File: config.mk
export PLATFORM = ihp-sg13g2
export DESIGN_NAME = k423_if_fetch_q_flat
export DESIGN_NICKNAME = d
export VERILOG_FILES = /design/src/rtl/k423_if_fetch_q_if.sv /design/src/rtl/k423_if_fetch_q.sv /design/src/flat_wrapper.sv
export SDC_FILE = /design/constraint.sdc
export NUM_CORES = 1
export LEC_CHECK = 0
export ABC_AREA = 1
export BUFFER_PORTS_ARGS = -buffer_cell sg13g2_buf_1
export CORE_ASPECT_RATIO = 1.75
export CORE_UTILIZATION = 50
export DETAILED_ROUTE_END_ITERATION = 8
export PLACE_DENSITY = 0.79
export SLEW_MARGIN = 20
export SYNTH_ARGS = -nofsm -noshare
export SYNTH_HDL_FRONTEND = slang
export SYNTH_SLANG_ARGS = --single-unit
File: constraint.sdc
create_clock -name clk_i -period 3.1 [get_ports clk_i]
set_input_delay 0.62 -clock clk_i [delete_from_list [all_inputs] [get_ports clk_i]]
set_output_delay 0.62 -clock clk_i [all_outputs]
set_load 0.005 [all_outputs]
File: src/rtl/k423_if_fetch_q_if.sv
// Fetch-queue bus bundle: memory request/response channel and decode-side handshake.
// master is the fetch queue, slave is the memory/decode environment.
interface k423_if_fetch_q_if #(
  parameter int unsigned ADDR_W = 32,
  parameter int unsigned INST_W = 32
);
  logic              mem_req_vld_o;
  logic              mem_req_rdy_i;
  logic [ADDR_W-1:0] mem_req_addr_o;
  logic              mem_rsp_vld_i;
  logic [INST_W-1:0] mem_rsp_rdata_i;
  logic              inst_vld_o;
  logic              inst_rdy_i;
  logic [ADDR_W-1:0] inst_pc_o;
  logic [INST_W-1:0] inst_o;

  modport master (
    output mem_req_vld_o, mem_req_addr_o, inst_vld_o, inst_pc_o, inst_o,
    input  mem_req_rdy_i, mem_rsp_vld_i, mem_rsp_rdata_i, inst_rdy_i
  );

  modport slave (
    input  mem_req_vld_o, mem_req_addr_o, inst_vld_o, inst_pc_o, inst_o,
    output mem_req_rdy_i, mem_rsp_vld_i, mem_rsp_rdata_i, inst_rdy_i
  );
endinterface

File: src/rtl/k423_if_fetch_q.sv
// Instruction fetch queue: credit-limited request issue, in-order response capture,
// redirect handling that drops responses still in flight when a flush arrives.
module k423_if_fetch_q #(
  parameter int unsigned       ADDR_W   = 32,
  parameter int unsigned       INST_W   = 32,
  parameter int unsigned       DEPTH    = 4,
  parameter int unsigned       MAX_OS   = 2,
  parameter logic [ADDR_W-1:0] RESET_PC = 32'h8000_0000
) (
  input  logic              clk_i,
  input  logic              rst_n_i,
  input  logic              flush_i,
  input  logic [ADDR_W-1:0] flush_pc_i,
  input  logic              stall_i,
  k423_if_fetch_q_if.master bus
);

  localparam int unsigned       PtrW   = $clog2(DEPTH);
  localparam int unsigned       CntW   = $clog2(DEPTH + 1);
  localparam logic [CntW:0]     DepthL = (CntW + 1)'(DEPTH);
  localparam logic [CntW-1:0]   MaxOsL = CntW'(MAX_OS);
  localparam logic [ADDR_W-1:0] PcInc  = ADDR_W'(4);

  logic [ADDR_W-1:0] fetch_pc_q, fetch_pc_d;
  logic [ADDR_W-1:0] rsp_pc_q, rsp_pc_d;
  logic [CntW-1:0]   os_cnt_q, os_cnt_d;
  logic [CntW-1:0]   q_cnt_q, q_cnt_d;
  logic [CntW-1:0]   drop_cnt_q, drop_cnt_d;
  logic [PtrW-1:0]   wr_ptr_q, wr_ptr_d;
  logic [PtrW-1:0]   rd_ptr_q, rd_ptr_d;

  logic [ADDR_W-1:0] pc_mem   [DEPTH];
  logic [INST_W-1:0] inst_mem [DEPTH];

  logic [CntW:0] credit_use;
  logic          req_vld;
  logic          req_acc;
  logic          rsp_vld;
  logic          dropping;
  logic          rsp_keep;
  logic          pop;

  // Counting queued plus in-flight entries guarantees every response has a free slot.
  assign credit_use = {1'b0, os_cnt_q} + {1'b0, q_cnt_q};
  assign req_vld    = rst_n_i & ~flush_i & ~stall_i & (os_cnt_q < MaxOsL) &
                      (credit_use < DepthL);
  assign req_acc    = req_vld & bus.mem_req_rdy_i;
  assign rsp_vld    = bus.mem_rsp_vld_i;
  assign dropping   = (drop_cnt_q != '0);
  assign rsp_keep   = rsp_vld & ~dropping & ~flush_i;
  assign pop        = (q_cnt_q != '0) & bus.inst_rdy_i & ~flush_i;

  always_comb begin
    fetch_pc_d = fetch_pc_q;
    rsp_pc_d   = rsp_pc_q;
    q_cnt_d    = q_cnt_q;
    drop_cnt_d = drop_cnt_q;
    wr_ptr_d   = wr_ptr_q;
    rd_ptr_d   = rd_ptr_q;
    // Outstanding count tracks the bus, so it keeps counting across a flush.
    os_cnt_d   = os_cnt_q + CntW'(req_acc) - CntW'(rsp_vld);

    if (flush_i) begin
      fetch_pc_d = flush_pc_i;
      rsp_pc_d   = flush_pc_i;
      q_cnt_d    = '0;
      wr_ptr_d   = '0;
      rd_ptr_d   = '0;
      drop_cnt_d = os_cnt_q - CntW'(rsp_vld);
    end else begin
      if (req_acc) fetch_pc_d = fetch_pc_q + PcInc;
      if (rsp_vld && dropping) drop_cnt_d = drop_cnt_q - CntW'(1);
      if (rsp_keep) begin
        rsp_pc_d = rsp_pc_q + PcInc;
        wr_ptr_d = wr_ptr_q + PtrW'(1);
      end
      if (pop) rd_ptr_d = rd_ptr_q + PtrW'(1);
      q_cnt_d = q_cnt_q + CntW'(rsp_keep) - CntW'(pop);
    end
  end

  always_ff @(posedge clk_i or negedge rst_n_i) begin
    if (!rst_n_i) begin
      fetch_pc_q <= RESET_PC;
      rsp_pc_q   <= RESET_PC;
      os_cnt_q   <= '0;
      q_cnt_q    <= '0;
      drop_cnt_q <= '0;
      wr_ptr_q   <= '0;
      rd_ptr_q   <= '0;
    end else begin
      fetch_pc_q <= fetch_pc_d;
      rsp_pc_q   <= rsp_pc_d;
      os_cnt_q   <= os_cnt_d;
      q_cnt_q    <= q_cnt_d;
      drop_cnt_q <= drop_cnt_d;
      wr_ptr_q   <= wr_ptr_d;
      rd_ptr_q   <= rd_ptr_d;
    end
  end

  always_ff @(posedge clk_i) begin
    if (rsp_keep) begin
      pc_mem[wr_ptr_q]   <= rsp_pc_q;
      inst_mem[wr_ptr_q] <= bus.mem_rsp_rdata_i;
    end
  end

  assign bus.mem_req_vld_o  = req_vld;
  assign bus.mem_req_addr_o = fetch_pc_q;
  assign bus.inst_vld_o     = (q_cnt_q != '0);
  assign bus.inst_pc_o      = pc_mem[rd_ptr_q];
  assign bus.inst_o         = inst_mem[rd_ptr_q];

endmodule

File: src/flat_wrapper.sv
// flat-port wrapper written by rule: the top's interface ports become plain ports
module k423_if_fetch_q_flat 
#(
  parameter int unsigned       ADDR_W   = 32,
  parameter int unsigned       INST_W   = 32,
  parameter int unsigned       DEPTH    = 4,
  parameter int unsigned       MAX_OS   = 2,
  parameter logic [ADDR_W-1:0] RESET_PC = 32'h8000_0000
)
  (clk_i, rst_n_i, flush_i, flush_pc_i, stall_i, bus_mem_req_vld_o, bus_mem_req_addr_o, bus_inst_vld_o, bus_inst_pc_o, bus_inst_o, bus_mem_req_rdy_i, bus_mem_rsp_vld_i, bus_mem_rsp_rdata_i, bus_inst_rdy_i);
  k423_if_fetch_q_if #(.ADDR_W(ADDR_W), .INST_W(INST_W)) bus_i ();
  input  logic clk_i;
  input  logic rst_n_i;
  input  logic flush_i;
  input  logic [ADDR_W-1:0] flush_pc_i;
  input  logic stall_i;
  output wire logic [$bits(bus_i.mem_req_vld_o)-1:0] bus_mem_req_vld_o;
  output wire logic [$bits(bus_i.mem_req_addr_o)-1:0] bus_mem_req_addr_o;
  output wire logic [$bits(bus_i.inst_vld_o)-1:0] bus_inst_vld_o;
  output wire logic [$bits(bus_i.inst_pc_o)-1:0] bus_inst_pc_o;
  output wire logic [$bits(bus_i.inst_o)-1:0] bus_inst_o;
  input wire logic [$bits(bus_i.mem_req_rdy_i)-1:0] bus_mem_req_rdy_i;
  input wire logic [$bits(bus_i.mem_rsp_vld_i)-1:0] bus_mem_rsp_vld_i;
  input wire logic [$bits(bus_i.mem_rsp_rdata_i)-1:0] bus_mem_rsp_rdata_i;
  input wire logic [$bits(bus_i.inst_rdy_i)-1:0] bus_inst_rdy_i;
  assign bus_mem_req_vld_o = bus_i.mem_req_vld_o;
  assign bus_mem_req_addr_o = bus_i.mem_req_addr_o;
  assign bus_inst_vld_o = bus_i.inst_vld_o;
  assign bus_inst_pc_o = bus_i.inst_pc_o;
  assign bus_inst_o = bus_i.inst_o;
  assign bus_i.mem_req_rdy_i = bus_mem_req_rdy_i;
  assign bus_i.mem_rsp_vld_i = bus_mem_rsp_vld_i;
  assign bus_i.mem_rsp_rdata_i = bus_mem_rsp_rdata_i;
  assign bus_i.inst_rdy_i = bus_inst_rdy_i;
  k423_if_fetch_q #(.ADDR_W(ADDR_W), .INST_W(INST_W), .DEPTH(DEPTH), .MAX_OS(MAX_OS), .RESET_PC(RESET_PC)) u_core (.clk_i(clk_i), .rst_n_i(rst_n_i), .flush_i(flush_i), .flush_pc_i(flush_pc_i), .stall_i(stall_i), .bus(bus_i));
endmodule
; ---- After elaboration in Yosys (flattened, before gate mapping)
; Memories as Yosys holds them, arrays and structs flattened.
; Cells that the tools add are included.
[word_totals]
regBits = 77
latchBits = 0
ramBits = 256
romBits = 0
output_inout_bits = 98
elab_cells = 54
n_memories = 2
[classes]
add_sub_neg = 11
multipliers = 0
div_mod_pow = 0
n_lt_le_gt_ge = 2
n_eq_ne = 0
shifts = 0
mux = 13
n_bitwise = 12
n_reduce_logical = 7
[memory_table]
columns = memory, words, word_bits, read_ports, rd_ports_with_merged_regs, write_ports, line_no
row1 = u_core.inst_mem, 4, 32, 1, 0, 1, k423_if_fetch_q.sv:33  ; logic [INST_W-1:0] inst_mem [DEPTH];
row2 = u_core.pc_mem, 4, 32, 1, 0, 1, k423_if_fetch_q.sv:32  ; logic [ADDR_W-1:0] pc_mem [DEPTH];
[ops]
columns = cell, n
row1 = $mux 32, 4
row2 = $add 32x3->32 const B, 2
row3 = $and 1x1->1, 9
row4 = $mux 3, 3
row5 = $sub 3x1->3, 3
row6 = $mux 2, 4
row7 = $reduce_bool 2->1, 4
row8 = $add 3x1->3, 2
row9 = $reduce_bool 3->1, 2
row10 = $add 2x1->2 const B, 2
row11 = $add 3x3->4, 1
row12 = $lt 4x3->1 const B, 1
row13 = $lt 3x2->1 const B, 1
row14 = $not 1->1, 3
row15 = $sub 3x1->3 const B, 1
row16 = $mux 1, 2
row17 = $logic_and 1x1->1, 1

; ---- Logic depth before layout (Yosys ltp)
; Gate-level depths: netlist (run 1).
[depth]
depth_word = 8
depth_mapped = 18
mapped_depth_nobuf = 17

; ---- Worst setup path after synthesis (run 1)
; Ideal clock, no wire load.
[synth_path]
kind = flip-flop to flip-flop
startpoint = register u_core.fetch_pc_q[3] (netlist: u_core.bus.mem_req_addr_o[3])
endpoint = register u_core.fetch_pc_q[31] (netlist: u_core.bus.mem_req_addr_o[31])
arrival_time_ns = 2.286
required_ns = 2.981
setup_slack_ns = 0.695
path_stages_with_launch = 18
n_path_buf = 0
period_less_slack_ns = 2.405
path_cell_list = dfrbpq_1 nand2_2 nor3_2 nand4_1 nor3_2 nand4_1 nor3_2 nand4_1 nor3_2 nand3_1 nor3_2 nand3_1 nor3_2 nand2_2 nand2_2 nand3_1 nand2_1 nand2_2
[synth_via]
elab_chain_len = 3
[synth_lines]
columns = element, line_no
row1 = "start, declared", k423_if_fetch_q.sv:24  ; logic [ADDR_W-1:0] fetch_pc_q, fetch_pc_d;
row2 = "start signal, assigned", k423_if_fetch_q.sv:92  ; fetch_pc_q <= fetch_pc_d;
row3 = $add 32x3->32, k423_if_fetch_q.sv:71  ; if (req_acc) fetch_pc_d = fetch_pc_q + PcInc;
row4 = $mux 32, k423_if_fetch_q.sv:71
row5 = $mux 32, k423_if_fetch_q.sv:63  ; if (flush_i) begin
; No other way between the ends. The select of a mux whose other input is x is not followed.
; A chain may end at the register's enable or synchronous reset.

; ---- Worst setup path in the final report (run 1)
; Same ends and word-level chain as after synthesis.

==> results of run 1 <==
## synth_stat cells
cell type  count  area [um2]
a21o_1         1        12.7
a21oi_1      273        2480
a22oi_1      111        1200
buf_1        125         907
buf_2          1        9.07
dfrbpq_1     331       16200
inv_1        104         566
inv_2          3        21.8
mux2_1         1        18.1
nand2_1      332        2410
nand2_2        5        54.4
nand2b_1       7        63.5
nand3_1       36         327
nand3b_1       4        50.8
nand4_1        7        76.2
nor2_1       164        1190
nor2b_1        1        9.07
nor3_1         5        45.4
nor3_2        12         196
nor4_1         1        10.9
o21ai_1      187        1700
or2_1          1        9.07
or3_1          1        12.7
tiehi          1        7.26
xnor2_1       21         305
xor2_1         5        72.6
## worst paths after layout
path	start	end	slack (ps)	depth (start not counted)
setup / recovery	u_core.bus.mem_req_addr_o[3]$_DFFE_PN0P_	u_core.bus.mem_req_addr_o[31]$_DFFE_PN1P_	350	18
setup reg to reg	u_core.bus.mem_req_addr_o[3]$_DFFE_PN0P_	u_core.bus.mem_req_addr_o[31]$_DFFE_PN1P_	350	18
max in group asynchronous	rst_n_i	u_core.rd_ptr_q[1]$_DFFE_PN0P_	1260	6
min in group asynchronous	rst_n_i	u_core.bus.mem_req_addr_o[22]$_DFFE_PN0P_	710	1
hold reg to reg	u_core.inst_mem[3][5]$_DFFE_PP_	u_core.inst_mem[3][5]$_DFFE_PP_	290	2
hold / removal	u_core.inst_mem[3][5]$_DFFE_PP_	u_core.inst_mem[3][5]$_DFFE_PP_	290	2
## layer usage
| layer | part of all wire | vias to the layer above |
|---|---|---|
| Metal5 | 0 | - |
| Metal4 | 0.044 | 0 |
| Metal3 | 0.41 | 396 |
| Metal2 | 0.55 | 6224 |
| Metal1 | - | 7010 |
## critical path: cells and delay by family (launching register included)
| family | cells | cell delay, ps |
|---|---|---|
| buffers and inverters | 1 | 130 |
| DFF | 1 | 220 |
| and+or+nand+nor | 17 | 2300 |
## kinds of logic (layout without fill, tap and decap cells)
family	after synthesis	count (layout)	share of synthesized area
AOI/OAI and AO/OA	572	572	0.193
other	1	256	0.000260
buffers and inverters	233	538	0.0538
xor gates and xnor gates	26	26	0.0135
muxes	1	1	0.000649
and+or+nand+nor	576	576	0.159
DFF	331	331	0.580
## stage by stage
stage,worst slack [ps],hold slack (ps),cells
2_1_floorplan,695,262,1995
3_3_place_gp,395,275,2241
3_5_place_dp,317,279,2241
4_1_cts,300,286,2299
5_1_grt,9.65,302,2300
6_report,348,289,2300
## flip-flops by register name (all words and copies together), names as in the netlist
name and count:
u_core.pc_mem 128, u_core.bus.mem_req_addr_o 31, u_core.q_cnt_q 3, u_core.rd_ptr_q 2
u_core.rsp_pc_q 31, u_core.wr_ptr_q 2, u_core.os_cnt_q 3, u_core.inst_mem 128
u_core.drop_cnt_q 3
## cell usage in the layout, fill, tap and decap left out, drive strengths merged, types with 4 or more instances in the layout
master / Yosys / routed
buf: 126 / 431
nand2b: 7 / 7
nand3: 36 / 36
nand4: 7 / 7
tiehi: 1 / 256
xor2: 5 / 5
inv: 107 / 107
nor2: 164 / 164
a22oi: 111 / 111
nand2: 337 / 337
a21oi: 273 / 273
dfrbpq: 331 / 331
nor3: 17 / 17
xnor2: 21 / 21
nand3b: 4 / 4
o21ai: 187 / 187
## power breakdown
| group | switching [mW] | total (mW) | internal (mW) |
|---|---|---|---|
| Clock | 1.30 | 4.02 | 2.72 |
| Sequential | 0.429 | 7.76 | 7.33 |
| Combinational | 1.46 | 2.34 | 0.881 |
## timing repair
| item | 4_1_cts | 5_1_grt |
|---|---|---|
| setup endpoints to repair | 0 | 2 |
| hold buffers | 0 | 0 |
| gates resized for setup | 0 | 0 |
| setup buffers | 0 | 1 |
## area by class of cell
cell class | instances | share of cell area
repair buffers | 373 | 0.0817
multi-input cells | 1175 | 0.298
clock buffers | 58 | 0.0766
flip-flops and latches | 331 | 0.472
tie cells | 256 | 0.0541
inverters | 107 | 0.0171
==> run summary, run 1 <==
Library cells used by synthesis: 26
Seq cells post-synth: 331
Number of top-level pins: 169
CTS sink cnt: 331
First-pass GRT wire length: 91.6 mm
Routed wl Metal4: 2.53 mm
Layout fillers: 2805
Final instance area: 34300 um2
Synth Area per Inst: 16.1 um2
Port buffer count: 168
Status: completed
Worst EP required: 3260 ps
Grt peak-use layer: Metal2
Final-stage net count: 2366
Peak Freq: 363 MHz
GRT Util Overall: 0.103
WL per Instance: 25.0 um
Clock skew: 6.04 ps
CP arrival: 2910 ps
Via density per instance: 5.93
Tapcells: 0
Final Max Slew Viols: 0
Crit end category: flip-flop
Pins over their fanout limit: 0
Worst-Margin Slew: 689 ps
Routed wire length: 57.6 mm
Metal3 routed WL: 23.5 mm
DRC: 0
Post-route ant nets: 0
Critical path's slowest cell: nand3_1
Minimum clock period after layout: 2750 ps
Root buffer cell: buf_16
Sequential share of the synthesized area: 0.580
Clock latency on the worst-skew pair: 280 ps
RSZ-0062 raised after global routing: no
Die area: 74400 um2
Leakage Power: 1500 nW
Normalized max-slew margin: 0.725
Hold Path Class: flip-flop to flip-flop
Die H: 348 um
Clock buffer depth: 3
Share of cells above drive strength 1: 0.0426
Critical-path cell list: nand2_2 -> nor3_2 -> nand4_1 -> buf_4 -> nor3_2 -> nand4_1 -> nor3_2 -> nand4_1 -> nor3_2 -> nand3_1 -> nor3_2 -> nand3_1 -> nor3_2 -> nand2_2 -> nand2_2 -> nand3_1 -> nand2_1 -> nand2_2
Initial core utilization: 0.507
H-tree levels: 3
Die width: 214 um
PD cells: 411 nW/um2
Initial DRC Count: 772
Max-Cap Viols: 0
Syn Std Cell Area: 28000 um2
Num CTS Buffers: 51
Largest net degree at the start of global routing: 9
Final core occ: 0.622
Core Region: 55200 um2
Final Cycle Share: 0.888
Detailed Routing Iterations Pass 1: 5
Critical Path Max Stage Delay: 260 ps
Vias in the first global route: 13700
TritonCTS clock tree: done
Critical Path Most Common Cell: nor3_2
WL Metal2: 31.6 mm
Yosys warning count: 1
Total negative slack: 0 ps
Metal4 Use GR: 0.00122
CP Launch Type: flip-flop
Metal3 Use GR: 0.149
WS Path Type: flip-flop to flip-flop
Metal2 Use GR: 0.276
N_diodes: 0
Peak VDD IR: 0.00758 V
Fin. Hold Viols: 0
# rows: 82
Total Power: 14.1 mW
Via Count: 13600
Dpl hpwl: 44.4 mm
Layout area overhead: 22.8%
Overflow after GRT: 0
Setup violations, final: 0
Clock-pin slew on the worst setup and hold paths: 20 ps
Gate Count Post-Synth: 1740
Area after DPL: 31700 um2
Reg area: 16200 um2
Initial antenna violation count: 1
Routability Congestion: 0.522
Area of the multi-input gates: 10200 um2
CP max FO: 4
No activity file was read; power rests on OpenSTA's default activity.
==> run 2, diff against run 1 <==
- BUFFER_PORTS_ARGS: -buffer_cell sg13g2_buf_1 -> -buffer_cell sg13g2_buf_2
==> run 2 against run 1 <==
  * Register-to-register slack got worse by 40 ps
  * Highest routed layer unchanged
  * First-iteration DRC count rose by 5.6%
  * Largest cell class unchanged
  * Cell count rose by 0.39%
  * Critical path depth fell by 1
==> run summary, run 2 (same netlist as run 1, synthesis figures left out) <==
Status: completed
Initial DRC Count: 815
Switching pwr: 3.22 mW
Crit end category: flip-flop
Total Power: 14.3 mW
Share of cells above drive strength 1: 0.117
Tapcells: 0
Root buffer cell: buf_16
Metal3 routed WL: 23.5 mm
Minimum clock period after layout: 2790 ps
GRT Util Overall: 0.102
Max-Cap Viols: 0
RSZ-0062 raised after global routing: no
Hold Path Class: flip-flop to flip-flop
Clock skew: 6.00 ps
Worst EP required: 3250 ps
Crit path buffers/inverters: 1
Initial core utilization: 0.507
Peak Freq: 359 MHz
Final Cycle Share: 0.899
Core Region: 55200 um2
Leakage Power: 1490 nW
Setup crit end: u_core.rsp_pc_q[31]$_DFFE_PN1P_
Clock latency on the worst-skew pair: 270 ps
Vias in the first global route: 13500
Commonest non-fill, non-tap cell in the layout: nand2_1
Routability Congestion: 0.536
Initial antenna violation count: 0
WL per Instance: 24.8 um
Critical-path cell list: inv_2 -> nor3_2 -> nand4_1 -> nor3_2 -> nand4_1 -> nor3_2 -> nand4_1 -> nor3_2 -> nand3_1 -> nor3_2 -> nand3_1 -> nor3_2 -> nand2_1 -> nand2_1 -> nand3_1 -> nand2_1 -> nand2_1
First-pass GRT wire length: 90.0 mm
Setup violations, final: 0
TritonCTS clock tree: done
Via density per instance: 5.88
Logic pwr share: 0.175
Routed wire length: 57.3 mm
Area of the multi-input gates: 10200 um2
Net Sw Frac: 0.225
Final-stage net count: 2375
Reg2reg path depth: 17
Reg power frac: 0.543
CP arrival: 2940 ps
Number of top-level pins: 169
Normalized max-slew margin: 0.738
Num CTS Buffers: 51
Pins over their fanout limit: 0
Crit path depth: 17
P_int: 11.1 mW
DRC: 0
WL Metal2: 31.8 mm
Quantity of gates resized following cts: 0
Post-route ant nets: 0
Regs by FF count: u_core.inst_mem: 128 flops, u_core.pc_mem: 128 flops
Die H: 348 um
WS Path Type: flip-flop to flip-flop
Worst path top cell family by delay: simple AND/OR/NAND/NOR gates
Peak VDD IR: 0.00789 V
Clock-pin slew on the worst setup and hold paths: 20 ps
Worst r2r dst: u_core.rsp_pc_q[31]$_DFFE_PN1P_
CTS sink cnt: 331
Worst-Margin Slew: 656 ps
CP startpoint: u_core.rsp_pc_q[4]$_DFFE_PN0P_
PD cells: 411 nW/um2
CP max FO: 6
Routed wl Metal4: 1.94 mm
Layout fillers: 2813
Largest net degree at the start of global routing: 9
Critical path's slowest cell: nand4_1
Via Count: 13600
# rows: 82
Dpl hpwl: 44.5 mm
R2r startpoint: u_core.rsp_pc_q[4]$_DFFE_PN0P_
Port buffer count: 168
Clock power frac: 0.282
N_diodes: 0
Layout area overhead: 24.1%
R2r setup slk: 310 ps
CP Launch Type: flip-flop
Total negative slack: 0 ps
Detailed Routing Iterations Pass 1: 5
Critical Path Max Stage Delay: 270 ps
Die area: 74400 um2
Critical Path Most Common Cell: nor3_2
Final Max Slew Viols: 0
Most frequent cells in the layout: nand2_1 (332), dfrbpq_1 (331), a21oi_1 (273)
Die width: 214 um
Reg area: 16200 um2
Clock buffer depth: 3
Fin. Hold Viols: 0
H-tree levels: 3
Overflow after GRT: 0
==> run 2: cell types whose count changed in the layout (fill, tap and decap cells not counted) <==
cell   change
buf_1    -162
buf_2    +168
buf_4      +6
buf_8      -3
==> run 2: final cells by class <==
class	count	area share
flip-flops and latches	331	0.467
multi-input cells	1175	0.295
repair buffers	382	0.0914
clock buffers	58	0.0758
tie cells	256	0.0535
inverters	107	0.0169
==> run 2: how the worst min path moves through the flow <==
| stage | slack (ps) | to | start | cells after the start |
|---|---|---|---|---|
| floorplan | 260 | u_core.q_cnt_q[2]$_DFF_PN0_ | u_core.q_cnt_q[2]$_DFF_PN0_ | 1 |
| global placement | 270 | u_core.q_cnt_q[2]$_DFF_PN0_ | u_core.q_cnt_q[2]$_DFF_PN0_ | 1 |
| global route | 300 | u_core.inst_mem[0][26]$_DFFE_PP_ | u_core.inst_mem[0][26]$_DFFE_PP_ | 2 |
| finish | 290 | u_core.inst_mem[0][31]$_DFFE_PP_ | u_core.inst_mem[0][31]$_DFFE_PP_ | 2 |
| detailed placement | 280 | u_core.pc_mem[0][30]$_DFFE_PP_ | u_core.pc_mem[0][30]$_DFFE_PP_ | 2 |
| CTS | 290 | u_core.pc_mem[0][30]$_DFFE_PP_ | u_core.pc_mem[0][30]$_DFFE_PP_ | 2 |
==> run 2: routing by layer <==
layer	GRT usage	share of wire
Metal3	0.148	0.41
Metal2	0.268	0.56
Metal5	0	0
Metal4	0.00185	0.034
==> run 2: repair_timing <==
action                     4_1_cts  5_1_grt
setup buffers                    0        5
setup endpoints to repair        0        3
hold buffers                     0        0
==> run 2: per-stage QoR <==
stage / setup slack (ps) / hold slack, ps / utilization / cell area [um2] / std cells
after floorplan: 695 / 262 / - / 29800 / 1995
after global placement: 403 / 274 / 0.580 / 32000 / 2245
after detailed placement: 236 / 282 / 0.580 / 32000 / 2246
after CTS: 214 / 290 / 0.628 / 34700 / 2304
after global routing: 79.1 / 300 / 0.629 / 34700 / 2309
final: 312 / 287 / 0.629 / 34700 / 2309
==> run 2: power by group through the flow <==
stage	Clock (mW)	Sequential, mW	Combinational [mW]
6_report	4.02	7.76	2.50
3_5_place_dp	0	7.79	2.51
5_1_grt	4.19	7.83	2.84
4_1_cts	4.05	7.76	2.53
2_1_floorplan	0	7.65	1.44
3_3_place_gp	0	7.75	2.42
==> run 2: worst register-to-register path, stage delays in order (launching register included) <==
cell	delay, ps
dfrbpq_1	210
inv_2	80
nor3_2	160
nand4_1	280
nor3_2	180
nand4_1	200
nor3_2	180
nand4_1	200
nor3_2	160
nand3_1	210
nor3_2	140
nand3_1	240
nor3_2	140
nand2_1	90
nand2_1	50
nand3_1	70
nand2_1	50
nand2_1	40
